This run uses the ASAP7 PDK with modified .lib files. The gates' delay, capacitance and power values were changed, so the results differ from those of the original ASAP7. The other PDK files (.lef, .gds, wire RC) are unchanged.

$ cat config.mk
export PLATFORM = asap7
export DESIGN_NAME = sk_prefix_adder_pipe
export DESIGN_NICKNAME = d
export VERILOG_FILES = /design/src/rtl/sk_pkg.sv /design/src/rtl/sk_prefix_level.sv /design/src/rtl/sk_prefix_adder_pipe.sv
export SDC_FILE = /design/constraint.sdc
export NUM_CORES = 1
export LEC_CHECK = 0
export ABC_AREA = 1
export ABC_CLOCK_PERIOD_IN_PS = 130
export BC_NLDM_LIB_FILES = /design/modified/asap7sc7p5t_AO_RVT_FF_nldm_211120.lib /design/modified/asap7sc7p5t_INVBUF_RVT_FF_nldm_220122.lib /design/modified/asap7sc7p5t_OA_RVT_FF_nldm_211120.lib /design/modified/asap7sc7p5t_SIMPLE_RVT_FF_nldm_211120.lib /design/modified/asap7sc7p5t_SEQ_RVT_FF_nldm_220123.lib
export BUFFER_PORTS_ARGS = -buffer_cell BUFx2_ASAP7_75t_R
export CAP_MARGIN = 20
export CORE_ASPECT_RATIO = 0.7
export CORE_UTILIZATION = 45
export CORNER = BC
export CTS_CLUSTER_SIZE = 24
export DETAILED_ROUTE_END_ITERATION = 12
export HOLD_SLACK_MARGIN = 8.0
export PLACE_DENSITY = 0.67
export SLEW_MARGIN = 30
export SYNTH_ARGS = -nofsm -noshare
export SYNTH_HDL_FRONTEND = slang
export SYNTH_SLANG_ARGS = --single-unit
$ cat constraint.sdc
# times in ps, capacitances in fF
create_clock -name clk -period 130 [get_ports clk]
set_input_delay 19.5 -clock clk [delete_from_list [all_inputs] [get_ports clk]]
set_output_delay 19.5 -clock clk [all_outputs]
set_load 0.5 [all_outputs]
$ cat src/rtl/sk_pkg.sv
// sk_pkg: shared types and elaboration helpers for the Sklansky prefix adder pipeline
package sk_pkg;
  typedef struct packed {
    logic g;
    logic p;
  } gp_t;
  function automatic int sk_levels(input int width);
    return $clog2(width);
  endfunction
  // true when a pipeline register sits in front of prefix level `level`; the last register is always after the sum
  function automatic logic sk_reg_at(input int level, input int levels, input int stages);
    return ((level + 1) * stages) / (levels + 1) != (level * stages) / (levels + 1);
  endfunction
endpackage

$ cat src/rtl/sk_prefix_level.sv
// sk_prefix_level: one combinational Sklansky level (gp_i -> gp_o) for prefix level LEVEL
module sk_prefix_level
  import sk_pkg::*;
#(
  parameter int WIDTH = 16,
  parameter int LEVEL = 0
) (
  input  gp_t [WIDTH-1:0] gp_i,
  output gp_t [WIDTH-1:0] gp_o
);
  for (genvar i = 0; i < WIDTH; i++) begin : b
    if (((i >> LEVEL) & 1) == 1) begin : c
      localparam int J = ((i >> LEVEL) << LEVEL) - 1;
      assign gp_o[i].g = gp_i[i].g | (gp_i[i].p & gp_i[J].g);
      assign gp_o[i].p = gp_i[i].p & gp_i[J].p;
    end else begin : c
      assign gp_o[i] = gp_i[i];
    end
  end
endmodule

$ cat src/rtl/sk_prefix_adder_pipe.sv
// sk_prefix_adder_pipe: pipelined Sklansky adder {out_cout,out_sum} = in_a + in_b + in_cin with valid/ready
// Ports: in_valid/in_ready/in_a/in_b/in_cin operand beat; out_valid/out_ready/out_sum/out_cout result beat.
// SK_ADDER_OVF_EN adds out_ovf, the signed overflow of the sum.
module sk_prefix_adder_pipe
  import sk_pkg::*;
#(
  parameter int WIDTH  = 16,
  parameter int STAGES = 2
) (
  input  logic             clk,
  input  logic             rst,
  input  logic             in_valid,
  output logic             in_ready,
  input  logic [WIDTH-1:0] in_a,
  input  logic [WIDTH-1:0] in_b,
  input  logic             in_cin,
  output logic             out_valid,
  input  logic             out_ready,
  output logic [WIDTH-1:0] out_sum,
  output logic             out_cout
`ifdef SK_ADDER_OVF_EN
  ,
  output logic             out_ovf
`endif
);
  localparam int LEVELS = sk_levels(WIDTH);
  logic adv;
  assign adv = out_ready | ~out_valid;
  assign in_ready = adv;
  gp_t [WIDTH-1:0] gp_in;
  logic [WIDTH-1:0] p_in;
  assign p_in = in_a ^ in_b;
  // cin is the generate of position -1; folding it into bit 0 leaves no increment after the network
  always_comb begin
    for (int i = 0; i < WIDTH; i++) begin
      gp_in[i].g = in_a[i] & in_b[i];
      gp_in[i].p = p_in[i];
    end
    gp_in[0].g = (in_a[0] & in_b[0]) | (p_in[0] & in_cin);
  end
  for (genvar j = 0; j < LEVELS; j++) begin : st
    gp_t [WIDTH-1:0] gp_d, gp_q, gp_o;
    logic [WIDTH-1:0] p_d, p_q;
    logic cin_d, cin_q, v_d, v_q;
    if (j == 0) begin : src
      assign gp_d = gp_in;
      assign p_d = p_in;
      assign cin_d = in_cin;
      assign v_d = in_valid;
    end else begin : src
      assign gp_d = st[j-1].gp_o;
      assign p_d = st[j-1].p_q;
      assign cin_d = st[j-1].cin_q;
      assign v_d = st[j-1].v_q;
    end
    if (sk_reg_at(j, LEVELS, STAGES)) begin : r
      always_ff @(posedge clk)
        if (rst) begin
          v_q <= 1'b0;
          cin_q <= 1'b0;
          p_q <= '0;
          gp_q <= '0;
        end else if (adv) begin
          v_q <= v_d;
          cin_q <= cin_d;
          p_q <= p_d;
          gp_q <= gp_d;
        end
    end else begin : r
      assign v_q = v_d;
      assign cin_q = cin_d;
      assign p_q = p_d;
      assign gp_q = gp_d;
    end
    sk_prefix_level #(.WIDTH(WIDTH), .LEVEL(j)) u_lvl (.gp_i(gp_q), .gp_o(gp_o));
  end
  logic [WIDTH-1:0] c, unused_pg, sum;
  logic v_l;
  always_comb begin
    for (int i = 0; i < WIDTH; i++) begin
      c[i] = st[LEVELS-1].gp_o[i].g;
      unused_pg[i] = st[LEVELS-1].gp_o[i].p;
    end
  end
  assign v_l = st[LEVELS-1].v_q;
  assign sum = st[LEVELS-1].p_q ^ {c[WIDTH-2:0], st[LEVELS-1].cin_q};
  always_ff @(posedge clk)
    if (rst) begin
      out_valid <= 1'b0;
      out_sum <= '0;
      out_cout <= 1'b0;
    end else if (adv) begin
      out_valid <= v_l;
      out_sum <= v_l ? sum : '0;
      out_cout <= v_l & c[WIDTH-1];
    end
`ifdef SK_ADDER_OVF_EN
  always_ff @(posedge clk)
    if (rst) out_ovf <= 1'b0;
    else if (adv) out_ovf <= v_l & (c[WIDTH-1] ^ c[WIDTH-2]);
`endif
endmodule
$ cat asap7_excerpts/config.mk
# Excerpt of asap7/config.mk
# The design's config.mk overrides what is set with ?=.
export DONT_USE_CELLS          = *x1p*_ASAP7* *xp*_ASAP7*
export DONT_USE_CELLS          += SDF* ICG*
export PLACE_DENSITY ?= 0.60
export MIN_ROUTING_LAYER       ?= M2
export MIN_CLK_ROUTING_LAYER   ?= M4
export MAX_ROUTING_LAYER       ?= M7
$ cat asap7_excerpts/tech.lef
# Excerpt of asap7/lef/asap7_tech_1x_201209.lef
LAYER M1
  TYPE ROUTING ;
  DIRECTION VERTICAL ;
  PITCH 0.036 ;
  WIDTH 0.018 ;
END M1
LAYER M2
  TYPE ROUTING ;
  DIRECTION HORIZONTAL ;
  WIDTH 0.018 ;
  PITCH 0.045 0.036 ;
END M2
LAYER M3
  TYPE ROUTING ;
  DIRECTION VERTICAL ;
  PITCH 0.036 ;
  WIDTH 0.018 ;
END M3
LAYER M4
  TYPE ROUTING ;
  DIRECTION HORIZONTAL ;
  PITCH 0.048 ;
  WIDTH 0.024 ;
END M4
LAYER M5
  TYPE ROUTING ;
  DIRECTION VERTICAL ;
  PITCH 0.048 ;
  WIDTH 0.024 ;
END M5
LAYER M6
  TYPE ROUTING ;
  DIRECTION HORIZONTAL ;
  PITCH 0.064 ;
  WIDTH 0.032 ;
END M6
LAYER M7
  TYPE ROUTING ;
  DIRECTION VERTICAL ;
  PITCH 0.064 ;
  WIDTH 0.032 ;
  TYPE ROUTING ;
  DIRECTION VERTICAL ;
END M7
# Excerpt of asap7/lef/asap7sc7p5t_28_R_1x_220121a.lef
SITE asap7sc7p5t
  CLASS CORE ;
  SIZE 0.054 BY 0.270 ;
END asap7sc7p5t
$ cat asap7_excerpts/setRC.tcl
# Excerpt of asap7/setRC.tcl
# Resistance in kohm and capacitance in fF, per um of wire. Final timing uses extracted values instead.
set_layer_rc -layer M2 -resistance 4.62311E-02 -capacitance 1.84542E-01
set_layer_rc -layer M3 -resistance 3.63251E-02 -capacitance 1.53955E-01
set_layer_rc -layer M4 -resistance 2.03083E-02 -capacitance 1.89434E-01
set_layer_rc -layer M5 -resistance 1.93005E-02 -capacitance 1.71593E-01
set_layer_rc -layer M6 -resistance 1.18619E-02 -capacitance 1.76146E-01
set_layer_rc -layer M7 -resistance 1.25311E-02 -capacitance 1.47030E-01
set_wire_rc -signal -resistance 3.23151E-02 -capacitance 1.73323E-01
set_wire_rc -clock -resistance 5.13971E-02 -capacitance 1.44549E-01
$ cat asap7_excerpts/modified/cells.lib
/* modified .lib (not the original values) */
/* Excerpt of the modified library that the flow read. Cells: for some kinds of gate, the type with
   the most total area after synthesis (run 1). It also covers part of the worst setup path after
   synthesis (run 1). Delay tables are given for some arcs of that path, cut to the rows and columns
   near its slews and loads. Of an arc's conditions, only those that set its delay on the path are
   kept. The other tables are samples, cut to their first index points. All files have the units and
   conditions of the first. Other cells, attributes and tables are omitted. */
/* /design/modified/asap7sc7p5t_AO_RVT_FF_nldm_211120.lib (modified) */
library (asap7sc7p5t_AO_RVT_FF_nldm_211120) {
  delay_model : table_lookup;
  capacitive_load_unit (1,ff);
  leakage_power_unit : "1pW";
  time_unit : "1ps";
  voltage_unit : "1V";
  nom_voltage : 0.77;
  lu_table_template (delay_template_7x7_x1) {
    variable_1 : input_net_transition;
    variable_2 : total_output_net_capacitance;
  }
  power_lut_template (power_template_7x7_x1) {
    variable_1 : input_transition_time;
    variable_2 : total_output_net_capacitance;
  }
  cell (AO21x1_ASAP7_75t_R) {
    area : 0.08748;
    pin (Y) {
      direction : output;
      function : "(A1 * A2) + (B)";
      timing () {
        related_pin : "B";
        timing_sense : positive_unate;
        timing_type : combinational;
        when : "(!A1 * A2)";
        cell_fall (delay_template_7x7_x1) {
          index_1 ("5, 10");
          index_2 ("1.44, 2.88, 5.76");
          values ( \
            "9.95796, 12.1576, 16.1701", \
            "10.6055, 12.7986, 16.8173" \
          );
        }
      }
    }
    pin (A1) {
      direction : input;
      capacitance : 0.849411;
      rise_capacitance : 0.849411;
      fall_capacitance : 0.837888;
    }
    pin (A2) {
      direction : input;
      capacitance : 0.868817;
      rise_capacitance : 0.868817;
      fall_capacitance : 0.868581;
    }
    pin (B) {
      direction : input;
      capacitance : 0.869214;
      rise_capacitance : 0.858741;
      fall_capacitance : 0.869214;
    }
  }
  cell (AOI21x1_ASAP7_75t_R) {
    area : 0.11664;
    leakage_power () {
      value : 78.3688;
    }
    pin (Y) {
      direction : output;
      function : "(!A1 * !B) + (!A2 * !B)";
      timing () {
        related_pin : "A2";
        timing_sense : negative_unate;
        timing_type : combinational;
        cell_rise (delay_template_7x7_x1) {
          index_1 ("5, 10");
          index_2 ("0.72, 1.44");
          values ( \
            "4.39405, 5.47401", \
            "5.08977, 6.18442" \
          );
        }
      }
      internal_power () {
        related_pin : "B";
        when : "(!A1 * !A2)";
        rise_power (power_template_7x7_x1) {
          index_1 ("5, 10");
          index_2 ("0.36, 0.72");
          values ( \
            "0.263088, 0.266961", \
            "0.258661, 0.260809" \
          );
        }
      }
    }
    pin (A1) {
      direction : input;
      capacitance : 1.69851;
      rise_capacitance : 1.67589;
      fall_capacitance : 1.69851;
    }
    pin (A2) {
      direction : input;
      capacitance : 1.49298;
      rise_capacitance : 1.49171;
      fall_capacitance : 1.49298;
    }
    pin (B) {
      direction : input;
      capacitance : 1.70102;
      rise_capacitance : 1.70102;
      fall_capacitance : 1.69761;
    }
  }
}
/* /design/modified/asap7sc7p5t_INVBUF_RVT_FF_nldm_220122.lib (modified) */
library (asap7sc7p5t_INVBUF_RVT_FF_nldm_211120) {
  lu_table_template (delay_template_7x7_x1) {
    variable_1 : input_net_transition;
    variable_2 : total_output_net_capacitance;
  }
  cell (BUFx2_ASAP7_75t_R) {
    area : 0.0729;
    leakage_power () {
      value : 60.885;
    }
    pin (Y) {
      direction : output;
      function : "A";
    }
    pin (A) {
      direction : input;
      capacitance : 0.744384;
      rise_capacitance : 0.744384;
      fall_capacitance : 0.743951;
    }
  }
  cell (BUFx6f_ASAP7_75t_R) {
    area : 0.1458;
    pin (Y) {
      direction : output;
      function : "A";
      timing () {
        related_pin : "A";
        timing_sense : positive_unate;
        timing_type : combinational;
        cell_rise (delay_template_7x7_x1) {
          index_1 ("40, 80");
          index_2 ("5.76, 11.52, 23.04");
          values ( \
            "12.5179, 14.3467, 17.6552", \
            "15.3292, 17.219, 20.5327" \
          );
        }
      }
    }
    pin (A) {
      direction : input;
      capacitance : 1.71978;
      rise_capacitance : 1.71978;
      fall_capacitance : 1.71521;
    }
  }
  cell (INVx1_ASAP7_75t_R) {
    area : 0.04374;
    leakage_power () {
      value : 15.6558;
    }
    pin (Y) {
      direction : output;
      function : "!A";
      timing () {
        related_pin : "A";
        timing_sense : negative_unate;
        timing_type : combinational;
        cell_rise (delay_template_7x7_x1) {
          index_1 ("5, 10, 20");
          index_2 ("0.72, 1.44, 2.88");
          values ( \
            "4.37585, 6.03971, 9.29781", \
            "5.62111, 7.45655, 10.7", \
            "7.38339, 9.82141, 13.6632" \
          );
        }
      }
    }
    pin (A) {
      direction : input;
      capacitance : 0.868319;
      rise_capacitance : 0.868271;
      fall_capacitance : 0.868319;
    }
  }
}
/* /design/modified/asap7sc7p5t_OA_RVT_FF_nldm_211120.lib (modified) */
library (asap7sc7p5t_OA_RVT_FF_nldm_211120) {
  lu_table_template (delay_template_7x7_x1) {
    variable_1 : input_net_transition;
    variable_2 : total_output_net_capacitance;
  }
  power_lut_template (power_template_7x7_x1) {
    variable_1 : input_transition_time;
    variable_2 : total_output_net_capacitance;
  }
  cell (OA21x2_ASAP7_75t_R) {
    area : 0.10206;
    leakage_power () {
      value : 111.289;
    }
    pin (Y) {
      direction : output;
      function : "(A1 * B) + (A2 * B)";
      internal_power () {
        related_pin : "B";
        when : "(!A1 * A2)";
        rise_power (power_template_7x7_x1) {
          index_1 ("5, 10, 20");
          index_2 ("1.44, 2.88, 5.76");
          values ( \
            "0.2211, 0.231332, 0.242734", \
            "0.215092, 0.224645, 0.236653", \
            "0.210249, 0.217085, 0.221296" \
          );
        }
      }
    }
    pin (A1) {
      direction : input;
      capacitance : 0.69256;
      rise_capacitance : 0.683334;
      fall_capacitance : 0.69256;
    }
    pin (A2) {
      direction : input;
      capacitance : 0.726309;
      rise_capacitance : 0.726309;
      fall_capacitance : 0.726232;
    }
    pin (B) {
      direction : input;
      capacitance : 0.71268;
      rise_capacitance : 0.71268;
      fall_capacitance : 0.704762;
    }
  }
  cell (OAI21x1_ASAP7_75t_R) {
    area : 0.11664;
    pin (Y) {
      direction : output;
      function : "(!A1 * !A2) + (!B)";
      timing () {
        related_pin : "B";
        timing_sense : negative_unate;
        timing_type : combinational;
        when : "(!A1 * A2)";
        cell_fall (delay_template_7x7_x1) {
          index_1 ("5, 10");
          index_2 ("0.72, 1.44, 2.88");
          values ( \
            "4.74712, 5.88147, 8.05949", \
            "5.76024, 6.93177, 9.1003" \
          );
        }
      }
    }
    pin (A1) {
      direction : input;
      capacitance : 1.38792;
      rise_capacitance : 1.38792;
      fall_capacitance : 1.37191;
    }
    pin (A2) {
      direction : input;
      capacitance : 1.20839;
      rise_capacitance : 1.20692;
      fall_capacitance : 1.20839;
    }
    pin (B) {
      direction : input;
      capacitance : 1.54436;
      rise_capacitance : 1.54366;
      fall_capacitance : 1.54436;
    }
  }
}
/* /design/modified/asap7sc7p5t_SIMPLE_RVT_FF_nldm_211120.lib (modified) */
library (asap7sc7p5t_SIMPLE_RVT_FF_nldm_250407) {
  lu_table_template (delay_template_7x7) {
    variable_1 : input_net_transition;
    variable_2 : total_output_net_capacitance;
  }
  cell (AND2x2_ASAP7_75t_R) {
    area : 0.08748;
    cell_leakage_power : 45.6947;
    leakage_power () {
      value : 45.6947;
    }
    pin (Y) {
      direction : output;
      function : "(A * B)";
      timing () {
        related_pin : "A";
        timing_sense : positive_unate;
        timing_type : combinational;
        cell_rise (delay_template_7x7) {
          index_1 ("5, 10, 20");
          index_2 ("1.44, 2.88");
          values ( \
            "9.08908, 10.6454", \
            "9.69575, 11.2506", \
            "10.7785, 12.3415" \
          );
        }
      }
    }
    pin (A) {
      direction : input;
      capacitance : 0.554216;
      rise_capacitance : 0.554216;
      fall_capacitance : 0.543151;
    }
    pin (B) {
      direction : input;
      capacitance : 0.565471;
      rise_capacitance : 0.564616;
      fall_capacitance : 0.565471;
    }
  }
  cell (MAJx2_ASAP7_75t_R) {
    area : 0.13122;
    cell_leakage_power : 60.8962;
    leakage_power () {
      value : 60.8962;
    }
    pin (Y) {
      direction : output;
      function : "(A * B) + (A * C) + (B * C)";
      timing () {
        related_pin : "A";
        timing_sense : positive_unate;
        timing_type : combinational;
        cell_rise (delay_template_7x7) {
          index_1 ("5, 10, 20");
          index_2 ("1.44, 2.88, 5.76");
          values ( \
            "10.2149, 11.7953, 14.4989", \
            "11.1027, 12.6807, 15.3777", \
            "12.8589, 14.4322, 17.1229" \
          );
        }
      }
    }
    pin (A) {
      direction : input;
      capacitance : 0.957129;
      rise_capacitance : 0.957129;
      fall_capacitance : 0.956685;
    }
    pin (B) {
      direction : input;
      capacitance : 1.81351;
      rise_capacitance : 1.79749;
      fall_capacitance : 1.81351;
    }
    pin (C) {
      direction : input;
      capacitance : 1.56174;
      rise_capacitance : 1.55804;
      fall_capacitance : 1.56174;
    }
  }
  cell (NAND2x1_ASAP7_75t_R) {
    area : 0.08748;
    cell_leakage_power : 46.7346;
    leakage_power () {
      value : 46.7346;
    }
    pin (Y) {
      direction : output;
      function : "(!A) + (!B)";
      timing () {
        related_pin : "A";
        timing_sense : negative_unate;
        timing_type : combinational;
        cell_rise (delay_template_7x7) {
          index_1 ("5, 10");
          index_2 ("0.72, 1.44");
          values ( \
            "7.91004, 9.95234", \
            "9.58186, 11.6364" \
          );
        }
      }
    }
    pin (A) {
      direction : input;
      capacitance : 1.51057;
      rise_capacitance : 1.51057;
      fall_capacitance : 1.46343;
    }
    pin (B) {
      direction : input;
      capacitance : 1.51277;
      rise_capacitance : 1.51052;
      fall_capacitance : 1.51277;
    }
  }
  cell (NOR2x1_ASAP7_75t_R) {
    area : 0.08748;
    cell_leakage_power : 22.019;
    leakage_power () {
      value : 22.019;
    }
    pin (Y) {
      direction : output;
      function : "(!A * !B)";
    }
    pin (A) {
      direction : input;
      capacitance : 1.38359;
      rise_capacitance : 1.33699;
      fall_capacitance : 1.38359;
    }
    pin (B) {
      direction : input;
      capacitance : 1.40232;
      rise_capacitance : 1.40232;
      fall_capacitance : 1.39983;
    }
  }
  cell (NOR2x2_ASAP7_75t_R) {
    area : 0.1458;
    pin (Y) {
      direction : output;
      function : "(!A * !B)";
      timing () {
        related_pin : "A";
        timing_sense : negative_unate;
        timing_type : combinational;
        cell_fall (delay_template_7x7) {
          index_1 ("20, 40");
          index_2 ("5.76, 11.52, 23.04");
          values ( \
            "17.3945, 24.4579, 38.3651", \
            "22.482, 30.8903, 45.0282" \
          );
        }
      }
      timing () {
        related_pin : "B";
        timing_sense : negative_unate;
        timing_type : combinational;
        cell_rise (delay_template_7x7) {
          index_1 ("20, 40");
          index_2 ("11.52, 23.04");
          values ( \
            "24.8024, 40.144", \
            "31.222, 46.8012" \
          );
        }
      }
    }
    pin (A) {
      direction : input;
      capacitance : 2.67755;
      rise_capacitance : 2.58925;
      fall_capacitance : 2.67755;
    }
    pin (B) {
      direction : input;
      capacitance : 2.82776;
      rise_capacitance : 2.82776;
      fall_capacitance : 2.8224;
    }
  }
  cell (OR2x2_ASAP7_75t_R) {
    area : 0.08748;
    cell_leakage_power : 68.3514;
    leakage_power () {
      value : 68.3514;
    }
    pin (Y) {
      direction : output;
      function : "(A) + (B)";
      timing () {
        related_pin : "A";
        timing_sense : positive_unate;
        timing_type : combinational;
        cell_rise (delay_template_7x7) {
          index_1 ("5, 10");
          index_2 ("1.44, 2.88");
          values ( \
            "8.42738, 9.81701", \
            "9.3482, 10.7342" \
          );
        }
      }
    }
    pin (A) {
      direction : input;
      capacitance : 0.643013;
      rise_capacitance : 0.628892;
      fall_capacitance : 0.643013;
    }
    pin (B) {
      direction : input;
      capacitance : 0.640687;
      rise_capacitance : 0.640687;
      fall_capacitance : 0.640048;
    }
  }
  cell (XOR2x2_ASAP7_75t_R) {
    area : 0.16038;
    cell_leakage_power : 105.672;
    leakage_power () {
      value : 105.672;
    }
    pin (Y) {
      direction : output;
      function : "(A * !B) + (!A * B)";
      timing () {
        related_pin : "A";
        timing_sense : non_unate;
        timing_type : combinational;
        cell_rise (delay_template_7x7) {
          index_1 ("5, 10, 20");
          index_2 ("1.44, 2.88, 5.76");
          values ( \
            "22.7668, 25.3148, 29.6522", \
            "24.2129, 26.765, 31.1016", \
            "26.7281, 29.2823, 33.6216" \
          );
        }
      }
    }
    pin (A) {
      direction : input;
      capacitance : 1.11533;
      rise_capacitance : 1.02897;
      fall_capacitance : 1.11533;
    }
    pin (B) {
      direction : input;
      capacitance : 1.21155;
      rise_capacitance : 1.21155;
      fall_capacitance : 1.20422;
    }
  }
}
/* /design/modified/asap7sc7p5t_SEQ_RVT_FF_nldm_220123.lib (modified) */
library (asap7sc7p5t_SEQ_RVT_FF_nldm_220123) {
  lu_table_template (delay_template_7x7) {
    variable_1 : input_net_transition;
    variable_2 : total_output_net_capacitance;
  }
  power_lut_template (passive_power_template_7x1) {
    variable_1 : input_transition_time;
  }
  cell (DFFHQNx1_ASAP7_75t_R) {
    area : 0.2916;
    leakage_power () {
      value : 128.093;
    }
    pin (QN) {
      direction : output;
      function : "IQN";
      timing () {
        related_pin : "CLK";
        timing_sense : non_unate;
        timing_type : rising_edge;
        cell_rise (delay_template_7x7) {
          index_1 ("5, 10, 20");
          index_2 ("2.88, 5.76");
          values ( \
            "31.8997, 38.7371", \
            "33.0541, 39.907", \
            "35.003, 41.8416" \
          );
        }
      }
    }
    pin (CLK) {
      direction : input;
      capacitance : 0.725594;
      rise_capacitance : 0.719254;
      fall_capacitance : 0.725594;
      internal_power () {
        when : "(!D * !QN)";
        fall_power (passive_power_template_7x1) {
          index_1 ("5, 10");
          values ( \
            "0.678842, 0.673363" \
          );
        }
      }
    }
    pin (D) {
      direction : input;
      capacitance : 0.863676;
      rise_capacitance : 0.863676;
      fall_capacitance : 0.860766;
    }
    ff (IQN,IQNN) {
      clocked_on : "CLK";
      next_state : "!D";
    }
  }
}
(results with the modified .lib)
# Yosys cells after proc, flatten, opt, wreduce, memory -nomap -nowiden
# Index checks and enable logic that the tools add are counted.
# classes
add_sub_neg	0
mul	0
div_mod_pow	0
order_cmp	0
n_eq_ne	0
n_shift	0
muxes	1
bitwise	104
n_reduce_logical	0
# ops
cell	count
1-bit bitwise AND	67
1-bit OR	34
16-bit bitwise XOR	2
16-bit 2-to-1 mux	1
1-bit inverter	1
# totals
reg_bits	64
latchBits	0
ramBits	0
rom_bits	0
out_inout_bits	19
n_memories	0

# Longest topological paths before layout
# Gate-level depths: netlist (run 1).
# depth
ltp_word	7
mapped_depth	6
mapped_depth_nobuf	6

# Modules after synthesis
# A second synthesis (run 1) with hierarchy kept.
# unflattened
hier_cells	546
area_unflattened_um2	64.808
# by_module_without_submodules
module	instances	cells_per_inst	area_per_inst_um2	seq_area_each_um2
sk_prefix_adder_pipe	1	417	53.931	19.829
sk_prefix_level (st[0].u_lvl ...)	3	32	2.683	0.000
sk_prefix_level (st[3].u_lvl)	1	33	2.829	0.000

# Worst setup path after synthesis (run 1)
# OpenSTA, ideal clock, no wires.
# synth_path
path_type	register to register
start	register out_valid
end	register out_sum[12]
setup_ps	11.5
t_arrival_ps	113.3
t_required_ps	118.5
path_slack_ps	5.2
stages_incl_launch_ff	7
path_buffers	1
cell_sequence	DFFHQNx1 -> NOR2x2 -> NOR2x2 -> BUFx6f -> OAI21x1 -> AO21x1 -> AOI21x1
# synth_via
elab_chain_len	2
# synth_lines
element	line	text
from (decl)	sk_prefix_adder_pipe.sv:17	output logic out_valid,
from (signal assigned)	sk_prefix_adder_pipe.sv:93	out_valid <= v_l;
1-bit inverter	sk_prefix_adder_pipe.sv:28	assign adv = out_ready | ~out_valid;
1-bit OR	sk_prefix_adder_pipe.sv:28	
to (signal assigned)	sk_prefix_adder_pipe.sv:94	out_sum <= v_l ? sum : '0;
to (decl)	sk_prefix_adder_pipe.sv:19	output logic [WIDTH-1:0] out_sum,
# No other way between the ends.
# A chain may end at the register's enable or synchronous reset.

# Worst setup path after layout (run 1)
# layout_path
start	register out_valid
end	register st[2].gp_q[22] (netlist name)
# layout_via
elab_chain_len	2
# layout_lines
element	line
1-bit inverter	sk_prefix_adder_pipe.sv:28
1-bit OR	sk_prefix_adder_pipe.sv:28
# No other way between the ends.

# Use of the excerpt's cells after synthesis (run 1)
# synth_cells_by_type
lib_cell	count	total_area_um2
DFFHQNx1	61	17.788
AOI21x1	35	4.082
AO21x1	36	3.149
OA21x2	26	2.654
AND2x2	28	2.449
INVx1	54	2.362
NAND2x1	25	2.187
OAI21x1	18	2.100
XOR2x2	12	1.925
BUFx2	13	0.948
OR2x2	7	0.612
MAJx2	4	0.525
NOR2x1	5	0.437
NOR2x2	2	0.292
BUFx6f	1	0.146
other types (7)	33	3.689
all cells	360	45.344

# Worst setup path after synthesis (run 1), arc by arc
# OpenSTA, ideal clock, no wires.
# synth_launch
path_type	register to register
launch_clk_at_ps	0.0
# synth_arcs
lib_cell	arc	edge_in_out	input_slew_ps	fanout	load_cap_fF	arc_delay_ps
DFFHQNx1	CLK to QN	rise to rise	0.0	2	3.46	32.1
NOR2x2	A to Y	rise to fall	21.8	5	7.13	19.6
NOR2x2	B to Y	fall to rise	25.1	8	11.55	26.5
BUFx6f	A to Y	rise to rise	40.5	10	10.75	14.1
OAI21x1	B to Y	rise to fall	9.1	1	0.87	5.8
AO21x1	B to Y	fall to fall	7.4	1	1.49	10.3
AOI21x1	A2 to Y	fall to rise	6.4	1	0.86	4.8
# synth_capture
t_arrival_ps	113.3
t_required_ps	118.5
path_slack_ps	5.2

(results with the modified .lib)
==> flow_summary.yaml, run 1 <==
route:
  num_vias: 3130
  routed_wl_um: 757
  wl_per_cell_um: 1.51
  vias_per_cell: 6.24
  drtAntennaViolNets: 0
  drt_iter0_markers: 83
  drcViolationCount: 0
  dr.pass1.iters: 2
layout:
  nNetsFinal: 474
  layout_common_cells: "66 x BUFx2, 61 x DFFHQNx1, 54 x INVx1"
  area_delta_synth_final_pct: 19.2
  fillers: 521
  antennaDiodeCount: 0
  mostFrequentLayoutCell: "BUFx2"
  final_util_pct: 55.9
  drive_above_1_share_pct: 44.3
timing:
  fin_crit_ps: 125
  setup_viol: 0
  finalHoldViolCount: 0
  rsz0062_at_grt: "false"
  fin_setup_tns_ps: 0
  slew-limit-headroom_pct: 82.1
  period_share_pct: 95.9
  fmax_mhz: 8020
  finClkSkew_ps: 1.67
  drv_slew: 0
  tightest_slew_ps: 57.2
clock_tree:
  cts_tree: "done"
  cts_sinks: 61
  cts.reportedPaths.clkPinSlew_ps: 12
  numCtsBuffers: 9
  h-tree-depth: 3
  cts_root_buf: "BUFx4"
  clock_path_buffers: 2
  insertion_delay_ps: 29
worst_hold_path:
  min_path_cells: 4
  min-delay-start: "in_b[15]"
  hp-class: "input port to flop"
  holdPathEnd: "st[2].gp_q[30]$_SDFFE_PP0P_"
global_routing:
  grt_max_degree: 33
  grt_pass1_vias: 3102
  grt_first_pass_wirelength_um: 1290
  grt_overflow: 0
  grt_usage_pct: 6.80
power_and_ir_drop:
  switching_share_pct: 35.3
  clkPwrFrac_pct: 32.3
  internal-power_mw: 1.09
  p_comb_share_pct: 23.0
  p_leak_nw: 26.5
  ir_drop_v: 0.00711
  fin_total_pwr_mw: 1.69
  power_switching_mw: 0.596
  seqPwrFrac_pct: 44.6
  powerDensity_nw_per_um2: 31200
worst_setup_path:
  regToRegStartpoint: "out_valid$_SDFFE_PP0P_"
  worstPathMaxFanout: 13
  worstSetupStartpointType: "flop"
  cp.arrival_ps: 147
  end_kind: "flop"
  rrSetupSlack_ps: 5
  ff2ff_path_depth: 7
  crit_type: "flop to flop"
  regToRegEndpoint: "st[2].gp_q[22]$_SDFFE_PP0P_"
  cp.required_ps: 153
yosys:
  yosys-top-cells-area: "DFFHQNx1 39%, AOI21x1 9.0%, AO21x1 6.9%"
  yosysWarnings: 1
  netlist.top_cell.by_area: "DFFHQNx1"
  seq_area_frac_synth_pct: 39.2
  synthCells: 360
  ys_seq_elements: 61
  syn_area_per_cell_um2: 0.126
  netlist.area_leader.share_pct: 39.2
  syn_nets: 397
  synth_cell_type_count: 22
  syn_area_um2: 45.3
floorplan:
  die_x_um: 14.0
  start_util_pct: 46.9
  coreArea_um2: 96.7
  row_count: 30
  io_pins: 56
  dieArea_um2: 146
  die_y_um: 10.4
placed_design:
  gp_congestion: 0.536
  dp_hpwl_um: 562
  io_buffers: 55
run:
  max_cap_viol_count: 0
run_status:
  status: "complete, no violations"
worst max-delay path, cell delays in order, from the launching register on:
cell	delay, ps
DFFHQNx1	35
NOR2x2	15
BUFx3	13
BUFx6f	10
AO21x1	12
NOR2x1	12
NAND2x1	11
AOI21x1	6
final cells by class:
type                    instances  area [um^2]  share of cell area (%)
clock buffers                  11         1.06                    1.97
clock inverters                 5        0.394                   0.728
inverters                      55         2.43                    4.50
multi-input cells             227         23.8                    44.0
flip-flops and latches         61         17.8                    32.9
well taps                      60         1.75                    3.24
repair buffers                 83         6.85                    12.7
power by group through the flow:
stage	registers, mW	clock network (mW)	logic, mW
detailed placement	0.773	0	0.378
global route	0.757	0.575	0.407
finish	0.754	0.546	0.389
CTS	0.755	0.553	0.386
floorplan	0.769	0	0.309
global placement	0.773	0	0.376
through the flow:
step	area [um^2]	std cells	hold slack, ps	worst slack, ps
after floorplan	45.3	360	27.8	5.21
after detailed placement	51.3	470	30.5	7.45
after global routing	54.1	502	8.67	1.47
after CTS	53.5	496	8.07	1.52
after global placement	51.3	470	30.5	10.1
final	54.1	502	9.24	5.31
state kept, by name, indices dropped and copies added (netlist names):
name / flops
out_sum: 16
out_cout: 1
st.cin_q: 1
st.gp_q: 25
st.p_q: 16
out_valid: 1
st.v_q: 1
how the worst max path moves through the flow:
stage | slack (ps) | cells after the start | end | start
floorplan | 5 | 6 | out_sum[12]$_SDFFE_PP0P_ | out_valid$_SDFFE_PP0P_
global placement | 10 | 5 | st[2].gp_q[1]$_SDFFE_PP0P_ | out_valid$_SDFFE_PP0P_
detailed placement | 7 | 5 | st[2].cin_q$_SDFFE_PP0P_ | out_valid$_SDFFE_PP0P_
CTS | 2 | 4 | in_ready | out_valid$_SDFFE_PP0P_
global route | 1 | 4 | in_ready | out_valid$_SDFFE_PP0P_
finish | 5 | 7 | st[2].gp_q[22]$_SDFFE_PP0P_ | out_valid$_SDFFE_PP0P_
Yosys cell counts (all sizes together):
master,count
XOR2,12
MAJ,4
INV,55
XNOR2,4
OAI21,18
AOI21,35
BUF,17
OA21,26
NOR2,7
OA211,13
OR4,1
AO32,5
NAND2,25
DFFHQN,61
AO21,36
AND2,28
AND3,6
OR2,7
cell families (layout without fill, tap and decap cells):
| kind of cell | after synthesis | in the layout | synth area share, % |
|---|---|---|---|
| adder cells (fa/ha/maj) | 4 | 4 | 1.16 |
| AO/OA/AOI/OAI | 133 | 133 | 31.1 |
| buffers and inverters | 72 | 154 | 8.33 |
| XOR/XNOR | 16 | 16 | 5.66 |
| flip-flops | 61 | 61 | 39.2 |
| AND/OR/NAND/NOR | 74 | 74 | 14.6 |
what timing repair did:
action / in CTS / in global routing
setup endpoints to repair: 1 / 1
hold endpoints to repair: 5 / 1
hold buffers: 8 / 1
gates resized for setup: 2 / 1
setup buffers: 2 / 5
pin swaps: 1 / 1
per-layer routing:
metal | vias to the layer above | global-route usage, % | wire, um
M1 | 1333 | - | -
M2 | 1629 | 14.9 | 313
M3 | 129 | 12.5 | 341
M4 | 39 | 3.61 | 66
M5 | 0 | 2.40 | 36
M6 | 0 | 0 | 0
M7 | - | 0 | 0
(Power assumes the default switching activity.)
==> run 2, diff against run 1 <==
CELL_PAD_IN_SITES_DETAIL_PLACEMENT = 1   (was unset)
CELL_PAD_IN_SITES_GLOBAL_PLACEMENT = 1   (was unset)
PLACE_DENSITY = unset   (was 0.67)
PLACE_DENSITY_LB_ADDON = 0.1   (was unset)
(results with the modified .lib)
==> run 2 against run 1 <==
- clock skew grew 0.52 ps
- maximum frequency grew 0.65%
- utilization shrank 0.38 points
- sequential share of layout area grew 0.22 points
- non-clock buffer count shrank 4
- worst hold slack lost 0.25 ps
- power grew 1.2%
- cell count shrank 0.80%
- combinational power shrank 1%
- critical path type is now flop to output port
- largest power group unchanged
==> flow_summary.yaml, run 2 (synthesis gave the netlist of run 1 again) <==
route:
  wl_m2_um: 335
  drcViolationCount: 0
  drt_iter0_markers: 31
  dr.pass1.iters: 3
  vias_per_cell: 6.15
  drtAntennaViolNets: 0
  wl_m3_um: 364
  num_vias: 3063
  wl_per_cell_um: 1.62
  m4_length_um: 61
  routed_wl_um: 806
global_routing:
  grt_overflow: 0
  grt_pass1_vias: 3145
  grt_first_pass_wirelength_um: 1370
  grt_max_degree: 33
  grt_usage_pct: 7.31
layout:
  top_regs: "st.gp_q: 25 flops, out_sum: 16 flops, st.p_q: 16 flops"
  multi_input_comb_area_um2: 23.8
  mostFrequentLayoutCell: "BUFx2"
  area_delta_synth_final_pct: 18.4
  largest_register_ffs: 25
  antennaDiodeCount: 0
  fillers: 739
  nNetsFinal: 470
  final-seq-area_um2: 17.8
  drive_above_1_share_pct: 43.8
  top_register: "st.gp_q"
  layout_common_cells: "65 x BUFx2, 61 x DFFHQNx1, 54 x INVx1"
timing:
  slew-limit-headroom_pct: 76.1
  fmax_mhz: 8070
  tightest_slew_ps: 76.5
  fin_setup_tns_ps: 0
  fin_crit_ps: 124
  drv_slew: 0
  finClkSkew_ps: 2.19
  setup_viol: 0
  rsz0062_at_grt: "false"
  finalHoldViolCount: 0
  period_share_pct: 95.3
placed_design:
  gp_congestion: 0.519
  io_buffers: 55
  dp_hpwl_um: 609
clock_tree:
  insertion_delay_ps: 29
  numCtsBuffers: 9
  cts_sinks: 61
  h-tree-depth: 3
  cts_tree: "done"
  clock_path_buffers: 2
  cts.reportedPaths.clkPinSlew_ps: 11
  cts_root_buf: "BUFx4"
worst_setup_path:
  end_kind: "output port"
  max_stage_delay_ps: 35
  worstSetupStartpointType: "flop"
  worstPathMaxFanout: 6
  slowest_stage: "DFFHQNx1"
  cp_num_buf_inv: 3
  critical_path.top_delay_family: "flip-flops"
  cp.required_ps: 111
  crit_type: "flop to output port"
  cp.arrival_ps: 104
  crit_chain: "NOR2x2 -> INVx2 -> BUFx6f -> BUFx2"
power_and_ir_drop:
  internal-power_mw: 1.14
  p_comb_share_pct: 22.5
  clkPwrFrac_pct: 33.3
  seqPwrFrac_pct: 44.2
  p_leak_nw: 26.2
  switching_share_pct: 33.1
  powerDensity_nw_per_um2: 31800
  fin_total_pwr_mw: 1.71
  power_switching_mw: 0.565
  ir_drop_v: 0.00660
floorplan:
  io_pins: 56
  dieArea_um2: 146
  die_y_um: 10.4
  coreArea_um2: 96.7
  die_x_um: 14.0
  start_util_pct: 46.9
  row_count: 30
run_status:
  status: "complete, no violations"
worst_hold_path:
  hp-class: "input port to flop"
run:
  max_cap_viol_count: 0
==> run 2: cell types whose count changed in the layout (fill, tap and decap cells not counted) <==
cell,delta
INVx3,-4
BUFx3,+1
INVx4,-2
BUFx6f,-3
INVx2,+1
BUFx4f,+4
BUFx2,-1
==> run 2: timing repair <==
item	CTS	global route
hold buffers	7	0
setup buffers	1	3
endpoints found under the setup margin	1	1
gates resized for setup	3	0
hold endpoints to repair	5	0
pin swaps	1	1
==> run 2: area by class of cell <==
class	instances	area share, %
Multi-Input combinational cell	227	44.3
Tap cell	60	3.26
Inverter	55	4.51
Sequential cell	61	33.1
Clock buffer	16	2.99
Timing Repair Buffer	79	11.8
==> run 2: worst register-to-register path, stage delays in order, from the launching register on <==
cell	delay (ps)
DFFHQNx1	35
NOR2x2	14
BUFx3	12
BUFx6f	11
AO21x1	14
NOR2x1	13
NAND2x1	11
AOI21x1	6
==> run 2: worst paths after layout <==
check	startpoint	endpoint	slack [ps]	cells past startpoint
hold reg to reg	st[2].gp_q[26]$_SDFFE_PP0P_	st[2].gp_q[26]$_SDFFE_PP0P_	31	2
setup / recovery	out_valid$_SDFFE_PP0P_	in_ready	6	4
setup reg to reg	out_valid$_SDFFE_PP0P_	st[2].gp_q[14]$_SDFFE_PP0P_	7	7
hold / removal	in_a[12]	st[2].gp_q[25]$_SDFFE_PP0P_	9	4
==> run 2: layer usage <==
| layer | share of wire, % | vias to the layer above | GRT usage [%] |
|---|---|---|---|
| M7 | 0 | - | 0 |
| M6 | 0 | 0 | 0 |
| M5 | 5.5 | 0 | 3.46 |
| M4 | 7.6 | 41 | 3.63 |
| M3 | 45 | 108 | 13.5 |
| M2 | 42 | 1589 | 15.4 |
| M1 | - | 1325 | - |
==> run 2: power by group through the flow <==
| stage | clock (mW) | sequential (mW) | combinational [mW] |
|---|---|---|---|
| 2_1_floorplan | 0 | 0.769 | 0.309 |
| 3_3_place_gp | 0 | 0.773 | 0.377 |
| 4_1_cts | 0.575 | 0.756 | 0.386 |
| 3_5_place_dp | 0 | 0.774 | 0.379 |
| 6_report | 0.569 | 0.755 | 0.385 |
| 5_1_grt | 0.596 | 0.758 | 0.404 |
==> run 2: through the flow <==
| stage | std cells | setup WS (ps) | cell area [um^2] | util, % | hold slack, ps |
|---|---|---|---|---|---|
| floorplan | 360 | 5.21 | 45.3 | - | 27.8 |
| global placement | 471 | 11.2 | 51.2 | 52.9 | 30.8 |
| detailed placement | 471 | 7.79 | 51.2 | 52.9 | 30.9 |
| CTS | 495 | 1.89 | 53.4 | 55.3 | 8.10 |
| global route | 498 | 1.34 | 53.7 | 55.6 | 8.24 |
| finish | 498 | 6.12 | 53.7 | 55.6 | 9.00 |
==> run 3, diff against run 2 <==
==> constraint.sdc (replaced) <==
# times in ps, capacitances in fF
create_clock -name clk -period 130 [get_ports clk]
set_input_delay 26 -clock clk [delete_from_list [all_inputs] [get_ports clk]]
set_output_delay 26 -clock clk [all_outputs]
set_load 0.5 [all_outputs]
(results with the modified .lib)
==> run 3 against run 2 <==
- maximum frequency decreased by 2.9%
- count of clock-buffer cells in the layout shrank 1
- utilization decreased by 0.74 points
- cell area shrank 1.3%
- highest routed layer unchanged
- combinational power shrank 1%
- sequential power about the same
- global-route usage up 0.21 points
- critical path depth grew 3
- worst hold slack better by 3.5 ps
- via count increased by 2.7%
- routed wire length rose by 3.7%
- worst setup slack lost 3.7 ps
==> flow_summary.yaml, run 3 (synthesis gave the netlist of run 1 again) <==
layout:
  final_util_pct: 54.8
  nNetsFinal: 461
  mostFrequentLayoutCell: "DFFHQNx1"
  multi_input_comb_area_um2: 23.8
  fillers: 708
  area_delta_synth_final_pct: 16.8
  antennaDiodeCount: 0
  top_regs: "st.gp_q: 25 flops, out_sum: 16 flops, st.p_q: 16 flops"
  top_register: "st.gp_q"
  largest_register_ffs: 25
  final-seq-area_um2: 17.8
  drive_above_1_share_pct: 42.5
  layout_common_cells: "61 x DFFHQNx1, 56 x BUFx2, 54 x INVx1"
clock_tree:
  cts-resized-gates: 0
  cts_root_buf: "BUFx4"
  cts_sinks: 61
  numCtsBuffers: 9
  cts_tree: "done"
  h-tree-depth: 3
  insertion_delay_ps: 29
  cts.reportedPaths.clkPinSlew_ps: 12
  clock_path_buffers: 2
  cts_hold_buf: 0
worst_hold_path:
  holdPathEnd: "st[2].cin_q$_SDFFE_PP0P_"
  hp-class: "input port to flop"
  min-delay-start: "in_cin"
  min_path_cells: 2
worst_setup_path:
  regToRegEndpoint: "st[2].gp_q[22]$_SDFFE_PP0P_"
  regToRegStartpoint: "out_valid$_SDFFE_PP0P_"
  worstPathMaxFanout: 20
  critical_path.startpoint: "out_valid$_SDFFE_PP0P_"
  cp.arrival_ps: 150
  worstSetupStartpointType: "flop"
  ff2ff_path_depth: 7
  rrSetupSlack_ps: 2
  crit_type: "flop to flop"
  cp.required_ps: 153
  end_kind: "flop"
route:
  drtAntennaViolNets: 0
  num_vias: 3147
  vias_per_cell: 6.45
  routed_wl_um: 836
  drt_iter0_markers: 52
  drcViolationCount: 0
  dr.pass1.iters: 3
  wl_per_cell_um: 1.71
floorplan:
  coreArea_um2: 96.7
  row_count: 30
  dieArea_um2: 146
  die_y_um: 10.4
  die_x_um: 14.0
  io_pins: 56
  start_util_pct: 46.9
timing:
  fin_crit_ps: 128
  fin_setup_tns_ps: 0
  drv_slew: 0
  finClkSkew_ps: 2.01
  period_share_pct: 98.1
  finalHoldViolCount: 0
  tightest_slew_ps: 50.8
  setup_viol: 0
  fmax_mhz: 7840
  rsz0062_at_grt: "false"
  slew-limit-headroom_pct: 84.1
power_and_ir_drop:
  internal-power_mw: 1.14
  switching_share_pct: 33.1
  p_comb_share_pct: 22.4
  p_leak_nw: 25.7
  powerDensity_nw_per_um2: 32100
  power_switching_mw: 0.563
  clkPwrFrac_pct: 33.2
  ir_drop_v: 0.00612
  seqPwrFrac_pct: 44.4
global_routing:
  grt_overflow: 0
  grt_first_pass_wirelength_um: 1400
  grt_max_degree: 33
  grt_pass1_vias: 3144
  grt_usage_pct: 7.52
run:
  max_cap_viol_count: 0
run_status:
  status: "complete, no violations"
placed_design:
  dp_hpwl_um: 626
  io_buffers: 55
  gp_congestion: 0.522
run 3: changes by cell type in the layout (fill, tap and decap cells not counted):
cell / delta
BUFx3: -2
BUFx4f: +1
BUFx2: -9
run 3: worst max-delay path by stage:
stage / to / cells past startpoint / slack [ps]
3_3_place_gp: st[2].gp_q[22]$_SDFFE_PP0P_ / 6 / 9
6_report: st[2].gp_q[22]$_SDFFE_PP0P_ / 7 / 2
5_1_grt: st[2].gp_q[22]$_SDFFE_PP0P_ / 7 / 1
3_5_place_dp: st[2].gp_q[22]$_SDFFE_PP0P_ / 6 / 7
2_1_floorplan: out_sum[12]$_SDFFE_PP0P_ / 6 / 5
4_1_cts: in_ready / 4 / 2
run 3: final cells by class:
type / instances / share of cell area, %
Timing Repair Buffer: 70 / 10.7
Multi-Input combinational cell: 227 / 44.9
Sequential cell: 61 / 33.6
Inverter: 55 / 4.57
Clock buffer: 15 / 2.97
Tap cell: 60 / 3.30
run 3: worst max-delay path: stages (launching register included):
cell and delay, ps:
DFFHQNx1 35, NOR2x2 14, BUFx3 12, BUFx6f 11, AO21x1 13, NOR2x1 13, NAND2x1 11, AOI21x1 6
run 3: what timing repair did:
item,CTS,global route
cloned,0,0
pin swaps,1,1
setup buffers,3,1
setup endpoints to repair,1,1
run 3: power by group through the flow:
stage / logic (mW) / clock network (mW) / registers (mW)
floorplan: 0.309 / 0 / 0.769
global placement: 0.377 / 0 / 0.773
detailed placement: 0.382 / 0 / 0.774
CTS: 0.385 / 0.575 / 0.756
global route: 0.399 / 0.599 / 0.758
finish: 0.381 / 0.566 / 0.755
run 3: per-layer routing:
layer	vias up	global-route usage, %	routed length, um
M2	1693	16.3	349
M1	1306	-	-
M7	-	0	0
M6	0	0	0
M3	106	14.2	391
M4	42	2.87	52
M5	0	3.52	42
run 3: stage by stage:
step	worst slack, ps	power, mW	cell area [um^2]	cells	hold WS [ps]
floorplan	5.21	1.08	45.3	360	29.8
global placement	9.17	1.15	51.2	470	31.0
detailed placement	6.53	1.16	51.2	470	30.9
CTS	2.24	1.72	53.0	488	11.3
global route	1.19	1.76	53.0	488	10.9
finish	2.44	1.70	53.0	488	12.5
